This design was run with a modified .lib file in place of the original IHP SG13G2 PDK's. Gate delays, capacitances and power were changed (see the excerpt below), so these are not the results of the original IHP SG13G2. The PDK's .lef, .gds and wire RC files are unchanged.

===== src/rtl/hazard_scoreboard_unit_if.sv =====
// Pipeline hazard bus between the decode/issue logic and the scoreboard:
// stage destinations and sources in, forwarding selects and stall controls out.
interface hazard_scoreboard_unit_if #(
  parameter int REG_ADDR_W = 5,
  parameter int LAT_W      = 4
);
  localparam int NUM_REGS = 2**REG_ADDR_W;

  logic                  RegWrite_MEM;
  logic                  RegWrite_WB;
  logic [REG_ADDR_W-1:0] rd_MEM;
  logic [REG_ADDR_W-1:0] rd_WB;
  logic [REG_ADDR_W-1:0] rd_EX;
  logic [REG_ADDR_W-1:0] rs1;
  logic [REG_ADDR_W-1:0] rs2;
  logic                  rs1_used;
  logic                  rs2_used;
  logic                  MemRead_EX;
  logic                  lat_issue;
  logic [REG_ADDR_W-1:0] lat_rd;
  logic [LAT_W-1:0]      lat_cycles;
  logic [1:0]            forwardA;
  logic [1:0]            forwardB;
  logic                  stall;
  logic                  flush_EX;
  logic [NUM_REGS-1:0]   pending_mask;
  logic [31:0]           stall_count;

  modport master (
    output RegWrite_MEM, RegWrite_WB, rd_MEM, rd_WB, rd_EX,
           rs1, rs2, rs1_used, rs2_used, MemRead_EX,
           lat_issue, lat_rd, lat_cycles,
    input  forwardA, forwardB, stall, flush_EX, pending_mask, stall_count
  );

  modport slave (
    input  RegWrite_MEM, RegWrite_WB, rd_MEM, rd_WB, rd_EX,
           rs1, rs2, rs1_used, rs2_used, MemRead_EX,
           lat_issue, lat_rd, lat_cycles,
    output forwardA, forwardB, stall, flush_EX, pending_mask, stall_count
  );
endinterface


===== src/rtl/hazard_scoreboard_unit.sv =====
// Forwarding, load-use detection and per-register long-latency scoreboard.
// Define HAZARD_PERF_EN to build the saturating stall-cycle counter.
module hazard_scoreboard_unit #(
  parameter int REG_ADDR_W = 5,
  parameter int LAT_W      = 4
) (
  input  logic                    clk,
  input  logic                    reset,
  hazard_scoreboard_unit_if.slave bus
);

  localparam int NUM_REGS = 2**REG_ADDR_W;

  logic [LAT_W-1:0] cnt_q [NUM_REGS];
  logic [LAT_W-1:0] cnt_d [NUM_REGS];

  logic load_use;
  logic raw;
  logic waw;
  logic lat_busy;
  logic accept;
  logic stall_int;
  logic [1:0] fwd_a;
  logic [1:0] fwd_b;

  function automatic logic [1:0] fwd_sel(
    input logic                  used,
    input logic [REG_ADDR_W-1:0] src,
    input logic                  wr_mem,
    input logic [REG_ADDR_W-1:0] rd_mem,
    input logic                  wr_wb,
    input logic [REG_ADDR_W-1:0] rd_wb
  );
    logic [1:0] sel;
    sel = 2'b00;
    if (used && wr_mem && (rd_mem == src) && (rd_mem != '0))
      sel = 2'b10;
    else if (used && wr_wb && (rd_wb == src) && (rd_wb != '0))
      sel = 2'b01;
    return sel;
  endfunction

  function automatic logic [LAT_W-1:0] sat_dec(input logic [LAT_W-1:0] v);
    return (v == '0) ? '0 : v - LAT_W'(1);
  endfunction

  // Combinational hazard detection on the current scoreboard state
  always_comb begin
    fwd_a = fwd_sel(bus.rs1_used, bus.rs1, bus.RegWrite_MEM, bus.rd_MEM,
                    bus.RegWrite_WB, bus.rd_WB);
    fwd_b = fwd_sel(bus.rs2_used, bus.rs2, bus.RegWrite_MEM, bus.rd_MEM,
                    bus.RegWrite_WB, bus.rd_WB);

    load_use = bus.MemRead_EX && (bus.rd_EX != '0) &&
               ((bus.rs1_used && (bus.rs1 == bus.rd_EX)) ||
                (bus.rs2_used && (bus.rs2 == bus.rd_EX)));

    // cnt_q[0] is never loaded, so register 0 can never raise raw
    raw = (bus.rs1_used && (cnt_q[bus.rs1] != '0)) ||
          (bus.rs2_used && (cnt_q[bus.rs2] != '0));

    lat_busy  = (cnt_q[bus.lat_rd] != '0);
    waw       = bus.lat_issue && (bus.lat_rd != '0) && lat_busy;
    accept    = bus.lat_issue && (bus.lat_rd != '0) &&
                (bus.lat_cycles != '0) && !lat_busy;
    stall_int = load_use || raw || waw;
  end

  // Next-state scoreboard: a load wins over the decrement for its own entry
  always_comb begin
    for (int r = 0; r < NUM_REGS; r++) begin
      cnt_d[r] = sat_dec(cnt_q[r]);
      if (accept && (bus.lat_rd == REG_ADDR_W'(r)))
        cnt_d[r] = bus.lat_cycles;
    end
  end

  always_ff @(posedge clk or negedge reset) begin
    if (!reset) begin
      for (int r = 0; r < NUM_REGS; r++)
        cnt_q[r] <= '0;
    end else begin
      for (int r = 0; r < NUM_REGS; r++)
        cnt_q[r] <= cnt_d[r];
    end
  end

  always_comb begin
    bus.pending_mask = '0;
    for (int r = 0; r < NUM_REGS; r++)
      bus.pending_mask[r] = (cnt_q[r] != '0);
  end

  // Reset forces the combinational controls quiet independent of the inputs
  assign bus.forwardA = reset ? fwd_a : 2'b00;
  assign bus.forwardB = reset ? fwd_b : 2'b00;
  assign bus.stall    = reset & stall_int;
  assign bus.flush_EX = reset & stall_int;

`ifdef HAZARD_PERF_EN
  logic [31:0] stall_cnt_q;
  logic [31:0] stall_cnt_d;

  always_comb begin
    stall_cnt_d = stall_cnt_q;
    if (bus.stall && (stall_cnt_q != 32'hFFFF_FFFF))
      stall_cnt_d = stall_cnt_q + 32'd1;
  end

  always_ff @(posedge clk or negedge reset) begin
    if (!reset)
      stall_cnt_q <= '0;
    else
      stall_cnt_q <= stall_cnt_d;
  end

  assign bus.stall_count = stall_cnt_q;
`else
  assign bus.stall_count = '0;
`endif

endmodule


===== src/flat_wrapper.sv =====
// flat-port wrapper written by rule: the top's interface ports become plain ports
module hazard_scoreboard_unit_flat 
#(
  parameter int REG_ADDR_W = 5,
  parameter int LAT_W      = 4
)
  (clk, reset, bus_RegWrite_MEM, bus_RegWrite_WB, bus_rd_MEM, bus_rd_WB, bus_rd_EX, bus_rs1, bus_rs2, bus_rs1_used, bus_rs2_used, bus_MemRead_EX, bus_lat_issue, bus_lat_rd, bus_lat_cycles, bus_forwardA, bus_forwardB, bus_stall, bus_flush_EX, bus_pending_mask, bus_stall_count);
  hazard_scoreboard_unit_if #(.REG_ADDR_W(REG_ADDR_W), .LAT_W(LAT_W)) bus_i ();
  input  logic clk;
  input  logic reset;
  input wire logic [$bits(bus_i.RegWrite_MEM)-1:0] bus_RegWrite_MEM;
  input wire logic [$bits(bus_i.RegWrite_WB)-1:0] bus_RegWrite_WB;
  input wire logic [$bits(bus_i.rd_MEM)-1:0] bus_rd_MEM;
  input wire logic [$bits(bus_i.rd_WB)-1:0] bus_rd_WB;
  input wire logic [$bits(bus_i.rd_EX)-1:0] bus_rd_EX;
  input wire logic [$bits(bus_i.rs1)-1:0] bus_rs1;
  input wire logic [$bits(bus_i.rs2)-1:0] bus_rs2;
  input wire logic [$bits(bus_i.rs1_used)-1:0] bus_rs1_used;
  input wire logic [$bits(bus_i.rs2_used)-1:0] bus_rs2_used;
  input wire logic [$bits(bus_i.MemRead_EX)-1:0] bus_MemRead_EX;
  input wire logic [$bits(bus_i.lat_issue)-1:0] bus_lat_issue;
  input wire logic [$bits(bus_i.lat_rd)-1:0] bus_lat_rd;
  input wire logic [$bits(bus_i.lat_cycles)-1:0] bus_lat_cycles;
  output wire logic [$bits(bus_i.forwardA)-1:0] bus_forwardA;
  output wire logic [$bits(bus_i.forwardB)-1:0] bus_forwardB;
  output wire logic [$bits(bus_i.stall)-1:0] bus_stall;
  output wire logic [$bits(bus_i.flush_EX)-1:0] bus_flush_EX;
  output wire logic [$bits(bus_i.pending_mask)-1:0] bus_pending_mask;
  output wire logic [$bits(bus_i.stall_count)-1:0] bus_stall_count;
  assign bus_i.RegWrite_MEM = bus_RegWrite_MEM;
  assign bus_i.RegWrite_WB = bus_RegWrite_WB;
  assign bus_i.rd_MEM = bus_rd_MEM;
  assign bus_i.rd_WB = bus_rd_WB;
  assign bus_i.rd_EX = bus_rd_EX;
  assign bus_i.rs1 = bus_rs1;
  assign bus_i.rs2 = bus_rs2;
  assign bus_i.rs1_used = bus_rs1_used;
  assign bus_i.rs2_used = bus_rs2_used;
  assign bus_i.MemRead_EX = bus_MemRead_EX;
  assign bus_i.lat_issue = bus_lat_issue;
  assign bus_i.lat_rd = bus_lat_rd;
  assign bus_i.lat_cycles = bus_lat_cycles;
  assign bus_forwardA = bus_i.forwardA;
  assign bus_forwardB = bus_i.forwardB;
  assign bus_stall = bus_i.stall;
  assign bus_flush_EX = bus_i.flush_EX;
  assign bus_pending_mask = bus_i.pending_mask;
  assign bus_stall_count = bus_i.stall_count;
  hazard_scoreboard_unit #(.REG_ADDR_W(REG_ADDR_W), .LAT_W(LAT_W)) u_core (.clk(clk), .reset(reset), .bus(bus_i));
endmodule

===== config.mk =====
export PLATFORM = ihp-sg13g2
export DESIGN_NAME = hazard_scoreboard_unit_flat
export DESIGN_NICKNAME = d
export VERILOG_FILES = /design/src/rtl/hazard_scoreboard_unit_if.sv /design/src/rtl/hazard_scoreboard_unit.sv /design/src/flat_wrapper.sv
export SDC_FILE = /design/constraint.sdc
export NUM_CORES = 1
export LEC_CHECK = 0
export BUFFER_PORTS_ARGS = -buffer_cell sg13g2_buf_2
export CAP_MARGIN = 20
export CORE_ASPECT_RATIO = 0.5
export CORE_UTILIZATION = 40
export CTS_BUF_LIST = sg13g2_buf_2
export DETAILED_ROUTE_END_ITERATION = 6
export GPL_TIMING_DRIVEN = 1
export LIB_FILES = /design/modified/sg13g2_stdcell_typ_1p20V_25C.lib
export SYNTH_ARGS = -nofsm -noshare
export SYNTH_HDL_FRONTEND = slang
export SYNTH_SLANG_ARGS = --single-unit

===== constraint.sdc =====
create_clock -name clk -period 2.2 [get_ports clk]
set_clock_uncertainty 0.1 [all_clocks]
set_input_delay 0.44 -clock clk [delete_from_list [all_inputs] [get_ports clk]]
set_output_delay 0.44 -clock clk [all_outputs]
set_load 0.03 [all_outputs]

===== ihp-sg13g2_excerpts/config.mk =====
# Some lines of ihp-sg13g2/config.mk
# A value set with ?= is a default, which the design's own settings replace.
export DONT_USE_CELLS += \
sg13g2_lgcp_1 \
sg13g2_sighold \
sg13g2_slgcp_1 \
sg13g2_dfrbp_2
export CORE_MARGIN ?= 17.5
export PLACE_DENSITY ?= 0.65
export MIN_ROUTING_LAYER    ?= Metal2
export MAX_ROUTING_LAYER    ?= Metal5

===== ihp-sg13g2_excerpts/tech.lef =====
# Some lines of ihp-sg13g2/lef/sg13g2_tech.lef
LAYER Metal1
  TYPE ROUTING ;
  DIRECTION HORIZONTAL ;
  PITCH 0.42 ;
  WIDTH 0.16 ;
END Metal1
LAYER Metal2
  TYPE ROUTING ;
  DIRECTION VERTICAL ;
  PITCH 0.48 ;
  WIDTH 0.20 ;
END Metal2
LAYER Metal3
  TYPE ROUTING ;
  DIRECTION HORIZONTAL ;
  PITCH 0.42 ;
  WIDTH 0.20 ;
END Metal3
LAYER Metal4
  TYPE ROUTING ;
  DIRECTION VERTICAL ;
  PITCH 0.48 ;
  WIDTH 0.20 ;
END Metal4
LAYER Metal5
  TYPE ROUTING ;
  DIRECTION HORIZONTAL ;
  PITCH 0.42 ;
  WIDTH 0.20 ;
END Metal5
# Some lines of ihp-sg13g2/lef/sg13g2_stdcell.lef
SITE CoreSite
  CLASS CORE ;
  SIZE 0.48 BY 3.78 ;
END CoreSite

===== ihp-sg13g2_excerpts/setRC.tcl =====
# Some lines of ihp-sg13g2/setRC.tcl
# Resistance in kohm and capacitance in pF, per um of wire. Final timing uses extracted values instead.
set_layer_rc -layer Metal2 -resistance 2.53519E-03 -capacitance 1.69121E-04
set_layer_rc -layer Metal3 -resistance 1.54329E-03 -capacitance 1.82832E-04
set_layer_rc -layer Metal4 -resistance 6.31424E-04 -capacitance 1.66454E-04
set_layer_rc -layer Metal5 -resistance 6.84051E-04 -capacitance 8.57431E-05
set_wire_rc -signal -resistance 2.07259E-03 -capacitance 1.73072E-04
set_wire_rc -clock -resistance 2.48603E-03 -capacitance 1.44812E-04

===== ihp-sg13g2_excerpts/modified/cells.lib =====
/* modified .lib: these are not the original PDK's values */
/* An excerpt, not the whole library; the values are the modified ones that the flow read. It holds,
   for a selection of cell families, the type with the most total area after synthesis (run 1). It
   also covers part of the worst setup path after layout (run 1). Delay tables are given for some
   arcs of that path, cut to the rows and columns near its slews and loads. Further tables are
   examples, with their first few index points only. Other cells, attributes and tables are omitted.
   */
/* /design/modified/sg13g2_stdcell_typ_1p20V_25C.lib (modified) */
library (sg13g2_stdcell_typ_1p20V_25C) {
  delay_model : table_lookup;
  capacitive_load_unit (1,pf);
  leakage_power_unit : "1pW";
  time_unit : "1ns";
  voltage_unit : "1V";
  input_threshold_pct_fall : 50;
  input_threshold_pct_rise : 50;
  nom_voltage : 1.2;
  output_threshold_pct_fall : 50;
  output_threshold_pct_rise : 50;
  slew_lower_threshold_pct_fall : 20;
  slew_lower_threshold_pct_rise : 20;
  slew_upper_threshold_pct_fall : 80;
  slew_upper_threshold_pct_rise : 80;
  power_lut_template (POWER_7x7ds1) {
    variable_1 : input_transition_time;
    variable_2 : total_output_net_capacitance;
  }
  lu_table_template (TIMING_DELAY_7x7ds1) {
    variable_1 : input_net_transition;
    variable_2 : total_output_net_capacitance;
  }
  power_lut_template (passive_POWER_7x1ds1) {
    variable_1 : input_transition_time;
  }
  cell (sg13g2_a21oi_1) {
    area : 9.072;
    cell_leakage_power : 135.083;
    pin (Y) {
      direction : "output";
      function : "!((A1*A2)+B1)";
      timing () {
        related_pin : "A1";
        timing_sense : negative_unate;
        timing_type : combinational;
        cell_rise (TIMING_DELAY_7x7ds1) {
          index_1 ("0.0186, 0.0966, 0.174");
          index_2 ("0.001, 0.0234, 0.039");
          values ( \
            "0.0600451, 0.22874, 0.343982", \
            "0.0929892, 0.270287, 0.386072", \
            "0.111023, 0.305219, 0.422477" \
          );
        }
      }
    }
    pin (A1) {
      direction : "input";
      capacitance : 0.0029235;
    }
    pin (A2) {
      direction : "input";
      capacitance : 0.00295801;
    }
    pin (B1) {
      direction : "input";
      capacitance : 0.00279194;
    }
  }
  cell (sg13g2_and2_1) {
    area : 9.072;
    cell_leakage_power : 232.561;
    pin (X) {
      direction : "output";
      function : "(A*B)";
      timing () {
        related_pin : "A";
        timing_sense : positive_unate;
        timing_type : combinational;
        cell_rise (TIMING_DELAY_7x7ds1) {
          index_1 ("0.0186, 0.0966, 0.174");
          index_2 ("0.001, 0.0234");
          values ( \
            "0.0609937, 0.124275", \
            "0.0906082, 0.154785", \
            "0.110042, 0.174979" \
          );
        }
      }
    }
    pin (A) {
      direction : "input";
      capacitance : 0.00172894;
    }
    pin (B) {
      direction : "input";
      capacitance : 0.00172456;
    }
  }
  cell (sg13g2_buf_1) {
    area : 7.2576;
    cell_leakage_power : 166.579;
    pin (X) {
      direction : "output";
      function : "A";
      internal_power () {
        related_pin : "A";
        rise_power (POWER_7x7ds1) {
          index_1 ("0.0186, 0.0966");
          index_2 ("0.001, 0.0234");
          values ( \
            "0.00314293, 0.00336843", \
            "0.00299368, 0.00317851" \
          );
        }
      }
    }
    pin (A) {
      direction : "input";
      capacitance : 0.00160701;
    }
  }
  cell (sg13g2_buf_2) {
    area : 9.072;
    pin (X) {
      direction : "output";
      function : "A";
      timing () {
        related_pin : "A";
        timing_sense : positive_unate;
        timing_type : combinational;
        cell_rise (TIMING_DELAY_7x7ds1) {
          index_1 ("0.0966, 0.174, 0.3294");
          index_2 ("0.001, 0.0468");
          values ( \
            "0.117821, 0.207551", \
            "0.148344, 0.239941", \
            "0.192518, 0.289443" \
          );
        }
      }
    }
    pin (A) {
      direction : "input";
      capacitance : 0.00185967;
    }
  }
  cell (sg13g2_dfrbpq_1) {
    area : 48.9888;
    cell_leakage_power : 587.093;
    pin (Q) {
      direction : "output";
      function : "IQ";
      timing () {
        related_pin : "CLK";
        timing_sense : non_unate;
        timing_type : rising_edge;
        cell_fall (TIMING_DELAY_7x7ds1) {
          index_1 ("0.0186, 0.0966");
          index_2 ("0.001, 0.0234, 0.039");
          values ( \
            "0.217542, 0.294856, 0.343661", \
            "0.270571, 0.348063, 0.39706" \
          );
        }
      }
    }
    pin (CLK) {
      direction : "input";
      capacitance : 0.00210496;
      internal_power () {
        rise_power (passive_POWER_7x1ds1) {
          index_1 ("0.0186, 0.0966, 0.174");
          values ( \
            "0.00662808, 0.0063963, 0.00641214" \
          );
        }
      }
    }
    pin (D) {
      direction : "input";
      capacitance : 0.00107891;
    }
    pin (RESET_B) {
      direction : "input";
      capacitance : 0.00386586;
    }
    ff (IQ,IQN) {
      clear : "RESET_B'";
      clocked_on : "CLK";
      next_state : "D";
    }
  }
  cell (sg13g2_inv_1) {
    area : 5.4432;
    cell_leakage_power : 123.486;
    pin (Y) {
      direction : "output";
      function : "!(A)";
      timing () {
        related_pin : "A";
        timing_sense : negative_unate;
        timing_type : combinational;
        cell_rise (TIMING_DELAY_7x7ds1) {
          index_1 ("0.0186, 0.0966, 0.174");
          index_2 ("0.001, 0.0234");
          values ( \
            "0.0180969, 0.0747093", \
            "0.0350534, 0.112094", \
            "0.0435242, 0.141706" \
          );
        }
      }
    }
    pin (A) {
      direction : "input";
      capacitance : 0.00235131;
    }
  }
  cell (sg13g2_mux4_1) {
    area : 38.1024;
    cell_leakage_power : 943.899;
    pin (X) {
      direction : "output";
      function : "(A0*(!S0*!S1))+(A1*(S0*!S1))+(A2*(!S0*S1))+(A3*(S0*S1))";
      timing () {
        related_pin : "A3";
        timing_sense : positive_unate;
        timing_type : combinational;
        cell_rise (TIMING_DELAY_7x7ds1) {
          index_1 ("0.0186, 0.0966");
          index_2 ("0.001, 0.0234, 0.039");
          values ( \
            "0.148116, 0.234148, 0.282405", \
            "0.186183, 0.272403, 0.320565" \
          );
        }
      }
    }
    pin (A0) {
      direction : "input";
      capacitance : 0.0027824;
    }
    pin (A1) {
      direction : "input";
      capacitance : 0.00275974;
    }
    pin (A2) {
      direction : "input";
      capacitance : 0.00278105;
    }
    pin (A3) {
      direction : "input";
      capacitance : 0.00284281;
    }
    pin (S0) {
      direction : "input";
      capacitance : 0.00824878;
    }
    pin (S1) {
      direction : "input";
      capacitance : 0.00501805;
    }
  }
  cell (sg13g2_nand2b_1) {
    area : 9.072;
    cell_leakage_power : 271.384;
    pin (Y) {
      direction : "output";
      function : "!(!A_N*B)";
    }
    pin (A_N) {
      direction : "input";
      capacitance : 0.00165921;
    }
    pin (B) {
      direction : "input";
      capacitance : 0.00223877;
    }
  }
  cell (sg13g2_nand4_1) {
    area : 10.8864;
    pin (Y) {
      direction : "output";
      function : "!(A*B*C*D)";
      timing () {
        related_pin : "D";
        timing_sense : negative_unate;
        timing_type : combinational;
        cell_fall (TIMING_DELAY_7x7ds1) {
          index_1 ("0.0186, 0.0966, 0.174");
          index_2 ("0.001, 0.0234");
          values ( \
            "0.112821, 0.35481", \
            "0.14796, 0.39438", \
            "0.17204, 0.426273" \
          );
        }
      }
    }
    pin (A) {
      direction : "input";
      capacitance : 0.00212456;
    }
    pin (B) {
      direction : "input";
      capacitance : 0.00222765;
    }
    pin (C) {
      direction : "input";
      capacitance : 0.00224151;
    }
    pin (D) {
      direction : "input";
      capacitance : 0.00221951;
    }
  }
  cell (sg13g2_nor3_1) {
    area : 9.072;
    cell_leakage_power : 175.906;
    pin (Y) {
      direction : "output";
      function : "!(A+B+C)";
    }
    pin (A) {
      direction : "input";
      capacitance : 0.00310131;
    }
    pin (B) {
      direction : "input";
      capacitance : 0.00311293;
    }
    pin (C) {
      direction : "input";
      capacitance : 0.00298572;
    }
  }
  cell (sg13g2_nor3_2) {
    area : 16.3296;
    pin (Y) {
      direction : "output";
      function : "!(A+B+C)";
      timing () {
        related_pin : "C";
        timing_sense : negative_unate;
        timing_type : combinational;
        cell_rise (TIMING_DELAY_7x7ds1) {
          index_1 ("0.0186, 0.0966");
          index_2 ("0.001, 0.0468");
          values ( \
            "0.0458349, 0.250991", \
            "0.0688321, 0.280011" \
          );
        }
      }
    }
    pin (A) {
      direction : "input";
      capacitance : 0.00593248;
    }
    pin (B) {
      direction : "input";
      capacitance : 0.00592435;
    }
    pin (C) {
      direction : "input";
      capacitance : 0.00573901;
    }
  }
  cell (sg13g2_o21ai_1) {
    area : 9.072;
    cell_leakage_power : 201.358;
    pin (Y) {
      direction : "output";
      function : "!((A1+A2)*B1)";
      timing () {
        related_pin : "A1";
        timing_sense : negative_unate;
        timing_type : combinational;
        cell_rise (TIMING_DELAY_7x7ds1) {
          index_1 ("0.0186, 0.0966, 0.174");
          index_2 ("0.001, 0.0234, 0.039");
          values ( \
            "0.0855571, 0.286243, 0.42366", \
            "0.122046, 0.327721, 0.4655", \
            "0.145772, 0.363219, 0.501503" \
          );
        }
      }
      internal_power () {
        related_pin : "B1";
        rise_power (POWER_7x7ds1) {
          index_1 ("0.0186, 0.0966");
          index_2 ("0.001, 0.0234");
          values ( \
            "0.000914854, 0.00119228", \
            "0.000832005, 0.00106478" \
          );
        }
      }
    }
    pin (A1) {
      direction : "input";
      capacitance : 0.00232637;
    }
    pin (A2) {
      direction : "input";
      capacitance : 0.00230501;
    }
    pin (B1) {
      direction : "input";
      capacitance : 0.00221464;
    }
  }
  cell (sg13g2_or2_1) {
    area : 9.072;
    cell_leakage_power : 203.364;
    pin (X) {
      direction : "output";
      function : "(A+B)";
      timing () {
        related_pin : "B";
        timing_sense : positive_unate;
        timing_type : combinational;
        cell_fall (TIMING_DELAY_7x7ds1) {
          index_1 ("0.0186, 0.0966");
          index_2 ("0.001, 0.0234, 0.039");
          values ( \
            "0.0920374, 0.161351, 0.199717", \
            "0.126235, 0.196474, 0.235188" \
          );
        }
      }
    }
    pin (A) {
      direction : "input";
      capacitance : 0.00170344;
    }
    pin (B) {
      direction : "input";
      capacitance : 0.00158501;
    }
  }
  cell (sg13g2_tielo) {
    area : 7.2576;
    cell_leakage_power : 83.3011;
    pin (L_LO) {
      direction : "output";
      function : "0";
    }
  }
  cell (sg13g2_xor2_1) {
    area : 14.5152;
    cell_leakage_power : 280.922;
    pin (X) {
      direction : "output";
      function : "(A^B)";
      timing () {
        related_pin : "A";
        timing_sense : non_unate;
        timing_type : combinational;
        cell_rise (TIMING_DELAY_7x7ds1) {
          index_1 ("0.0186, 0.0966");
          index_2 ("0.001, 0.0234");
          values ( \
            "0.0522663, 0.169694", \
            "0.0777322, 0.199153" \
          );
        }
      }
    }
    pin (A) {
      direction : "input";
      capacitance : 0.0052282;
    }
    pin (B) {
      direction : "input";
      capacitance : 0.00467341;
    }
  }
}

# results with the modified .lib
== Use of the excerpt's cells after synthesis (run 1) ==
Instances and area
  dfrbpq_1: count 128, total area 6270.6 um2
  o21ai_1: count 164, total area 1487.8 um2
  buf_1: count 88, total area 638.7 um2
  a21oi_1: count 68, total area 616.9 um2
  mux4_1: count 13, total area 495.3 um2
  nor3_1: count 52, total area 471.7 um2
  or2_1: count 42, total area 381.0 um2
  inv_1: count 65, total area 353.8 um2
  nand2b_1: count 39, total area 353.8 um2
  buf_2: count 27, total area 244.9 um2
  xor2_1: count 16, total area 232.2 um2
  nand4_1: count 12, total area 130.6 um2
  and2_1: count 8, total area 72.6 um2
  nor3_2: count 3, total area 49.0 um2
  tielo: count 1, total area 7.3 um2
  types not in the excerpt (26): count 242, total area 3046.3 um2
  all cells: count 968, total area 14852.6 um2

== Slew, load and delay along the final worst setup path (run 1) ==
With extracted wires. A load is pins plus wire; the timer also models wire resistance, so a delay can differ from the table's value at that load.
Launch
  path kind: register -> output
  clock arrival at the launching flip-flop: 0.4889 ns
Arcs
  dfrbpq_1: arc CLK -> Q, edge in and out rise -> fall, wire delay to the input 0.0000 ns, input slew 0.0606 ns, fanout 2, load capacitance 0.0097 pF, cell delay 0.2762 ns
  or2_1: arc B -> X, edge in and out fall -> fall, wire delay to the input 0.0001 ns, input slew 0.0543 ns, fanout 2, load capacitance 0.0090 pF, cell delay 0.1325 ns
  nor3_2: arc C -> Y, edge in and out fall -> rise, wire delay to the input 0.0001 ns, input slew 0.0474 ns, fanout 2, load capacitance 0.0163 pF, cell delay 0.1233 ns
  buf_2: arc A -> X, edge in and out rise -> rise, wire delay to the input 0.0003 ns, input slew 0.1336 ns, fanout 2, load capacitance 0.0060 pF, cell delay 0.1422 ns
  mux4_1: arc A3 -> X, edge in and out rise -> rise, wire delay to the input 0.0000 ns, input slew 0.0368 ns, fanout 1, load capacitance 0.0030 pF, cell delay 0.1646 ns
  or2_1: arc B -> X, edge in and out rise -> rise, wire delay to the input 0.0000 ns, input slew 0.0379 ns, fanout 1, load capacitance 0.0031 pF, cell delay 0.0716 ns
  nand4_1: arc D -> Y, edge in and out rise -> fall, wire delay to the input 0.0000 ns, input slew 0.0269 ns, fanout 1, load capacitance 0.0109 pF, cell delay 0.2238 ns
  nand4_1: arc B -> Y, edge in and out fall -> rise, wire delay to the input 0.0002 ns, input slew 0.2078 ns, fanout 1, load capacitance 0.0029 pF, cell delay 0.1210 ns
  nand4_1: arc B -> Y, edge in and out rise -> fall, wire delay to the input 0.0000 ns, input slew 0.0904 ns, fanout 2, load capacitance 0.0106 pF, cell delay 0.2360 ns
  buf_2: arc A -> X, edge in and out fall -> fall, wire delay to the input 0.0002 ns, input slew 0.2040 ns, fanout 1, load capacitance 0.0345 pF, cell delay 0.2211 ns
End of the path
  data arrival time: 2.2027 ns
  data required time: 1.6600 ns
  path slack: -0.5427 ns

# results with the modified .lib
==> results.toml, run 1 <==
[status]
outcome = "finished with violations"
violations = "max-fanout violations, negative setup slack"

[critical_path]
worstPathRequired_ps = 1660
worstSetupEndpointType = "output port"
critPathMaxFanout = 2
path_class = "register to output port"
worstSetupStartpointType = "register"
arrival_ps = 2200

[clocking]
path_clk_slew_ps = 60
cts_root_buf = "buf_2"
insertion_delay_ps = 500
cts_sinks = 128
cts_hold_buf = 0
cts_inserted_buffers = 49
htreeDepth = 5
cts_buffer_depth = 3
cts_tree = "built"

[sta]
setup_viol_count_final = 25
finalCritPeriodShare_pct = 125
slew_viol_final = 0
rsz0062_at_grt = "true"
setup_ws_ps = -543
max_clock_freq_mhz = 365
worst_pin_slew_ps = 361
tns_ps = -2090
hold_violations = 0
fanout_violations = 1
relSlewSlack_pct = 85.6
holdWs_ps = 184
min_period_ps = 2740

[yosys]
synth_cells = 968
avgSynthCellArea_um2 = 15.3
synth-main-ff-cell = "dfrbpq_1"
syn_area_mm2 = 0.0149
synth.most_common_cell = "o21ai_1"
ys_types = 41
ys.warnings.count = 1
yosysTopAreaCell = "dfrbpq_1"
seq_area_frac_synth_pct = 42.2
ys_ff_latch = 128
ys_top_cells_by_count = "o21ai_1, dfrbpq_1, buf_1, a21oi_1, inv_1"
synthTopCellsByArea = "dfrbpq_1, o21ai_1, buf_1"
synth_top_area_share_pct = 42.2

[finish]
largest_reg_flops = 128
fin_area_mm2 = 0.0166
num_antenna_cells = 0
fin_util_pct = 46.2
instances_no_fill = 1229
reg_top3 = "u_core.cnt_q: 128 flops"
regMostFlops = "u_core.cnt_q"
finalNetCount = 1273
fill_cells = 2212
drive_above_1_share_pct = 16.4
area_delta_synth_final_pct = 12.0

[global_route]
grt_pass1_wl_um = 50700
grt_pass1_vias = 7545
antenna_found_initial = 0
grt_usage_pct = 8.17
grt-ovfl-total = 0
grt_max_degree = 17

[floorplanning]
io_pins = 112
core_area_mm2 = 0.0360
start_util_pct = 41.2
rows = 35
dieHeight_um = 171
tapCellCount = 0
die_w_um = 308
dieArea_mm2 = 0.0527

[route]
drt_first_pass_iters = 4
via_count = 7579
detail_route.wl_per_cell_um = 26.8
detail_route.wirelength_um = 32900
wl_metal3_um = 14000
drc_errors = 0
wl_metal4_um = 1320
via_per_inst = 6.17
wl_metal2_um = 17600
antenna_left = 0
drt_iter0_drc = 383

[place]
dp_cells = 1171
pre_cts_ws_ps = -213
portBuffers = 79
dpl-instance-area_mm2 = 0.0160
hpwl_um = 25700
gp_congestion = 0.484

[pwr]
p_leak_nw = 1860
p_per_area_mw_per_mm2 = 312
vdd.ir_drop.worst_mv = 9.96
p_total_mw = 5.20

[min_path]
hold_class = "input pin to register"

[run]
maxCapViolations = 0
layer usage:
layer   GRT usage, %  share of wire, %  vias up
Metal2          20.4                53     3512
Metal1             -                 -     3848
Metal5             0             0.079        -
Metal4         0.332               4.0        2
Metal3          12.8                42      217
cell usage in the layout, fill, tap and decap left out, types with 38 or more instances in the layout:
master / instances
buf_2: 155
nor3_1: 52
inv_1: 64
buf_1: 224
o21ai_1: 164
dfrbpq_1: 127
nand2b_1: 39
or2_1: 38
nand2_1: 38
a21oi_1: 68
critical path, stage by stage, from the launching register on:
cell      delay (ps)
dfrbpq_1         280
or2_1            130
nor3_2           120
buf_2            140
mux4_1           160
or2_1             70
nand4_1          220
nand4_1          120
nand4_1          240
buf_2            220
cell families after synthesis:
kind of cell / Yosys count / synth area share (%)
mux: 25 / 4.80
xor+xnor: 31 / 3.03
compound gates: 244 / 15.2
simple gates: 320 / 21.6
buf+inv: 219 / 13.0
other cells: 1 / 0.0489
flops: 128 / 42.2
final timing paths:
| kind | start | to | slack [ps] | cells past startpoint |
|---|---|---|---|---|
| max | u_core.cnt_q[52] | bus_flush_EX | -540 | 9 |
| min | bus_lat_cycles[3] | u_core.cnt_q[7] | 180 | 2 |
| max reg2reg | u_core.cnt_q[45] | u_core.cnt_q[112] | -70 | 9 |
| min reg2reg | u_core.cnt_q[75] | u_core.cnt_q[75] | 340 | 2 |
| max in group asynchronous | reset | u_core.cnt_q[80] | 730 | 5 |
| min in group asynchronous | reset | u_core.cnt_q[17] | 430 | 2 |
area by class of cell:
type / instances / area, um^2 / share of cell area (%)
clock buffer: 49 / 445 / 2.67
inverter: 67 / 370 / 2.23
multi-input combinational: 620 / 6670 / 40.1
sequential: 128 / 6270 / 37.7
tie: 32 / 232 / 1.40
timing repair buffer: 333 / 2650 / 15.9
report_power, final:
group          switching, mW  total, mW  internal [mW]
registers              0.123       2.30           2.17
logic                   1.48       2.16          0.684
clock network          0.501      0.741          0.238
what timing repair did:
action / in CTS / in global routing
setup endpoints to repair: 46 / 96
pin swaps: 9 / 7
gates resized for setup: 2 / 14
setup buffers: 4 / 5
Power figures use the tool's default switching activity.
==> run 2: changes to the inputs <==
PLACE_DENSITY_LB_ADDON = 0.08   (was unset)
# results with the modified .lib
==> results.toml, run 2 (synthesis results as in run 1) <==
[status]
outcome = "finished with violations"
violations = "max-fanout violations, negative setup slack"

[route]
drt_iter0_drc = 300
antenna_left = 0
wl_metal2_um = 17700
wl_metal3_um = 15700
detail_route.wirelength_um = 34000
via_per_inst = 5.82
drt_first_pass_iters = 4
via_count = 7387
wl_metal4_um = 580
detail_route.wl_per_cell_um = 26.8
drc_errors = 0

[pwr]
p_leak_nw = 1820
vdd.ir_drop.worst_mv = 8.18
p_per_area_mw_per_mm2 = 311

[finish]
regMostFlops = "u_core.cnt_q"
seq_area_mm2 = 0.00627
multi_input_area_mm2 = 0.00666
largest_reg_flops = 128
fill_cells = 2235
reg_top3 = "u_core.cnt_q: 128 flops"
area_delta_synth_final_pct = 14.0
num_antenna_cells = 0
drive_above_1_share_pct = 16.7
layout_common_cells = "buf_1, buf_2, o21ai_1"
fin_util_pct = 47.0
mostFrequentLayoutCell = "buf_1"
finalNetCount = 1313

[critical_path]
crit_family = "simple AND/OR/NAND/NOR gates"
r2r-start = "u_core.cnt_q[75]"
critical-path-slowest-cell = "or4_1"
crit_start = "u_core.cnt_q[75]"
arrival_ps = 2260
path_common_cell = "nand4_1"
crit_path_max_incr_delay_ps = 300
cp_cell_sequence = "or4_1 -> buf_1 -> mux2_1 -> nand3_1 -> and4_1 -> a22oi_1 -> nand4_1 -> nand4_1 -> buf_2"
worstSetupStartpointType = "register"
critical_path_buf_inv_count = 2
critPathMaxFanout = 3
path_class = "register to output port"
worstSetupEndpointType = "output port"
worstPathRequired_ps = 1660

[sta]
slew_viol_final = 0
setup_viol_count_final = 82
min_period_ps = 2800
holdWs_ps = 149
rsz0062_at_grt = "true"
setup_ws_ps = -604
finalCritPeriodShare_pct = 127
worst_pin_slew_ps = 353
hold_violations = 0
relSlewSlack_pct = 85.9
fanout_violations = 1
max_clock_freq_mhz = 357
tns_ps = -5360

[clocking]
cts_root_buf = "buf_2"
cts_buffer_depth = 3
cts_hold_buf = 0
path_clk_slew_ps = 60
htreeDepth = 5
insertion_delay_ps = 540
cts_tree = "built"
cts_inserted_buffers = 49
cts_sinks = 128

[global_route]
grt_pass1_wl_um = 51800
antenna_found_initial = 0
grt_usage_pct = 8.52
grt-ovfl-total = 0
grt_max_degree = 17
grt_pass1_vias = 7591

[floorplanning]
dieArea_mm2 = 0.0527
start_util_pct = 41.2
core_area_mm2 = 0.0360
io_pins = 112
rows = 35
die_w_um = 308
tapCellCount = 0
dieHeight_um = 171

[min_path]
hold_class = "input pin to register"
min-delay-start = "bus_lat_cycles[2]"

[run]
maxCapViolations = 0

[place]
pre_cts_ws_ps = -271
gp_congestion = 0.474
hpwl_um = 26700
portBuffers = 79
[run 2: power breakdown]
part	internal (mW)	switching (mW)	total, mW
registers	2.17	0.109	2.28
logic	0.727	1.49	2.22
clock network	0.239	0.521	0.761
[run 2: routing by layer]
| layer | global-route usage [%] | share of wire, % |
|---|---|---|
| Metal5 | 0 | 0 |
| Metal4 | 0.0665 | 1.7 |
| Metal3 | 14.4 | 46 |
| Metal2 | 20.3 | 52 |
[run 2: worst paths after layout]
path	to	slack (ps)	cells past startpoint
worst max-delay path	bus_flush_EX	-600	9
worst min-delay path	u_core.cnt_q[6]	150	2
worst max register to register	u_core.cnt_q[95]	-190	11
worst min register to register	u_core.cnt_q[63]	340	2
max in group asynchronous	u_core.cnt_q[26]	810	5
min in group asynchronous	u_core.cnt_q[0]	360	2
[run 2: what timing repair did]
action / 4_1_cts / 5_1_grt
setup buffers: 1 / 10
gates resized for setup: 2 / 11
setup endpoints to repair: 86 / 129
pin swaps: 2 / 14
[run 2: metrics by stage]
step | std cells | area, um^2 | total power, mW
after floorplan | 999 | 15200 | 3.69
final | 1269 | 16900 | 5.26
after detailed placement | 1209 | 16300 | 4.49
after CTS | 1259 | 16800 | 5.24
after global placement | 1209 | 16300 | 4.46
after global routing | 1269 | 16900 | 5.68
[run 2: cell type report]
| class | count | area share, % |
|---|---|---|
| tie cells | 32 | 1.37 |
| flip-flops and latches | 128 | 37.0 |
| clock buffers | 49 | 2.62 |
| repair buffers | 373 | 17.5 |
| inverters | 67 | 2.17 |
| multi-input cells | 620 | 39.3 |
[run 2: worst register-to-register path, delay by kind of cell (launching register included)]
| kind | cells | stage delay [ps] |
|---|---|---|
| AO/OA/AOI/OAI | 2 | 250 |
| buffers and inverters | 4 | 740 |
| flip-flops | 1 | 270 |
| multiplexers | 1 | 140 |
| AND/OR/NAND/NOR | 4 | 700 |
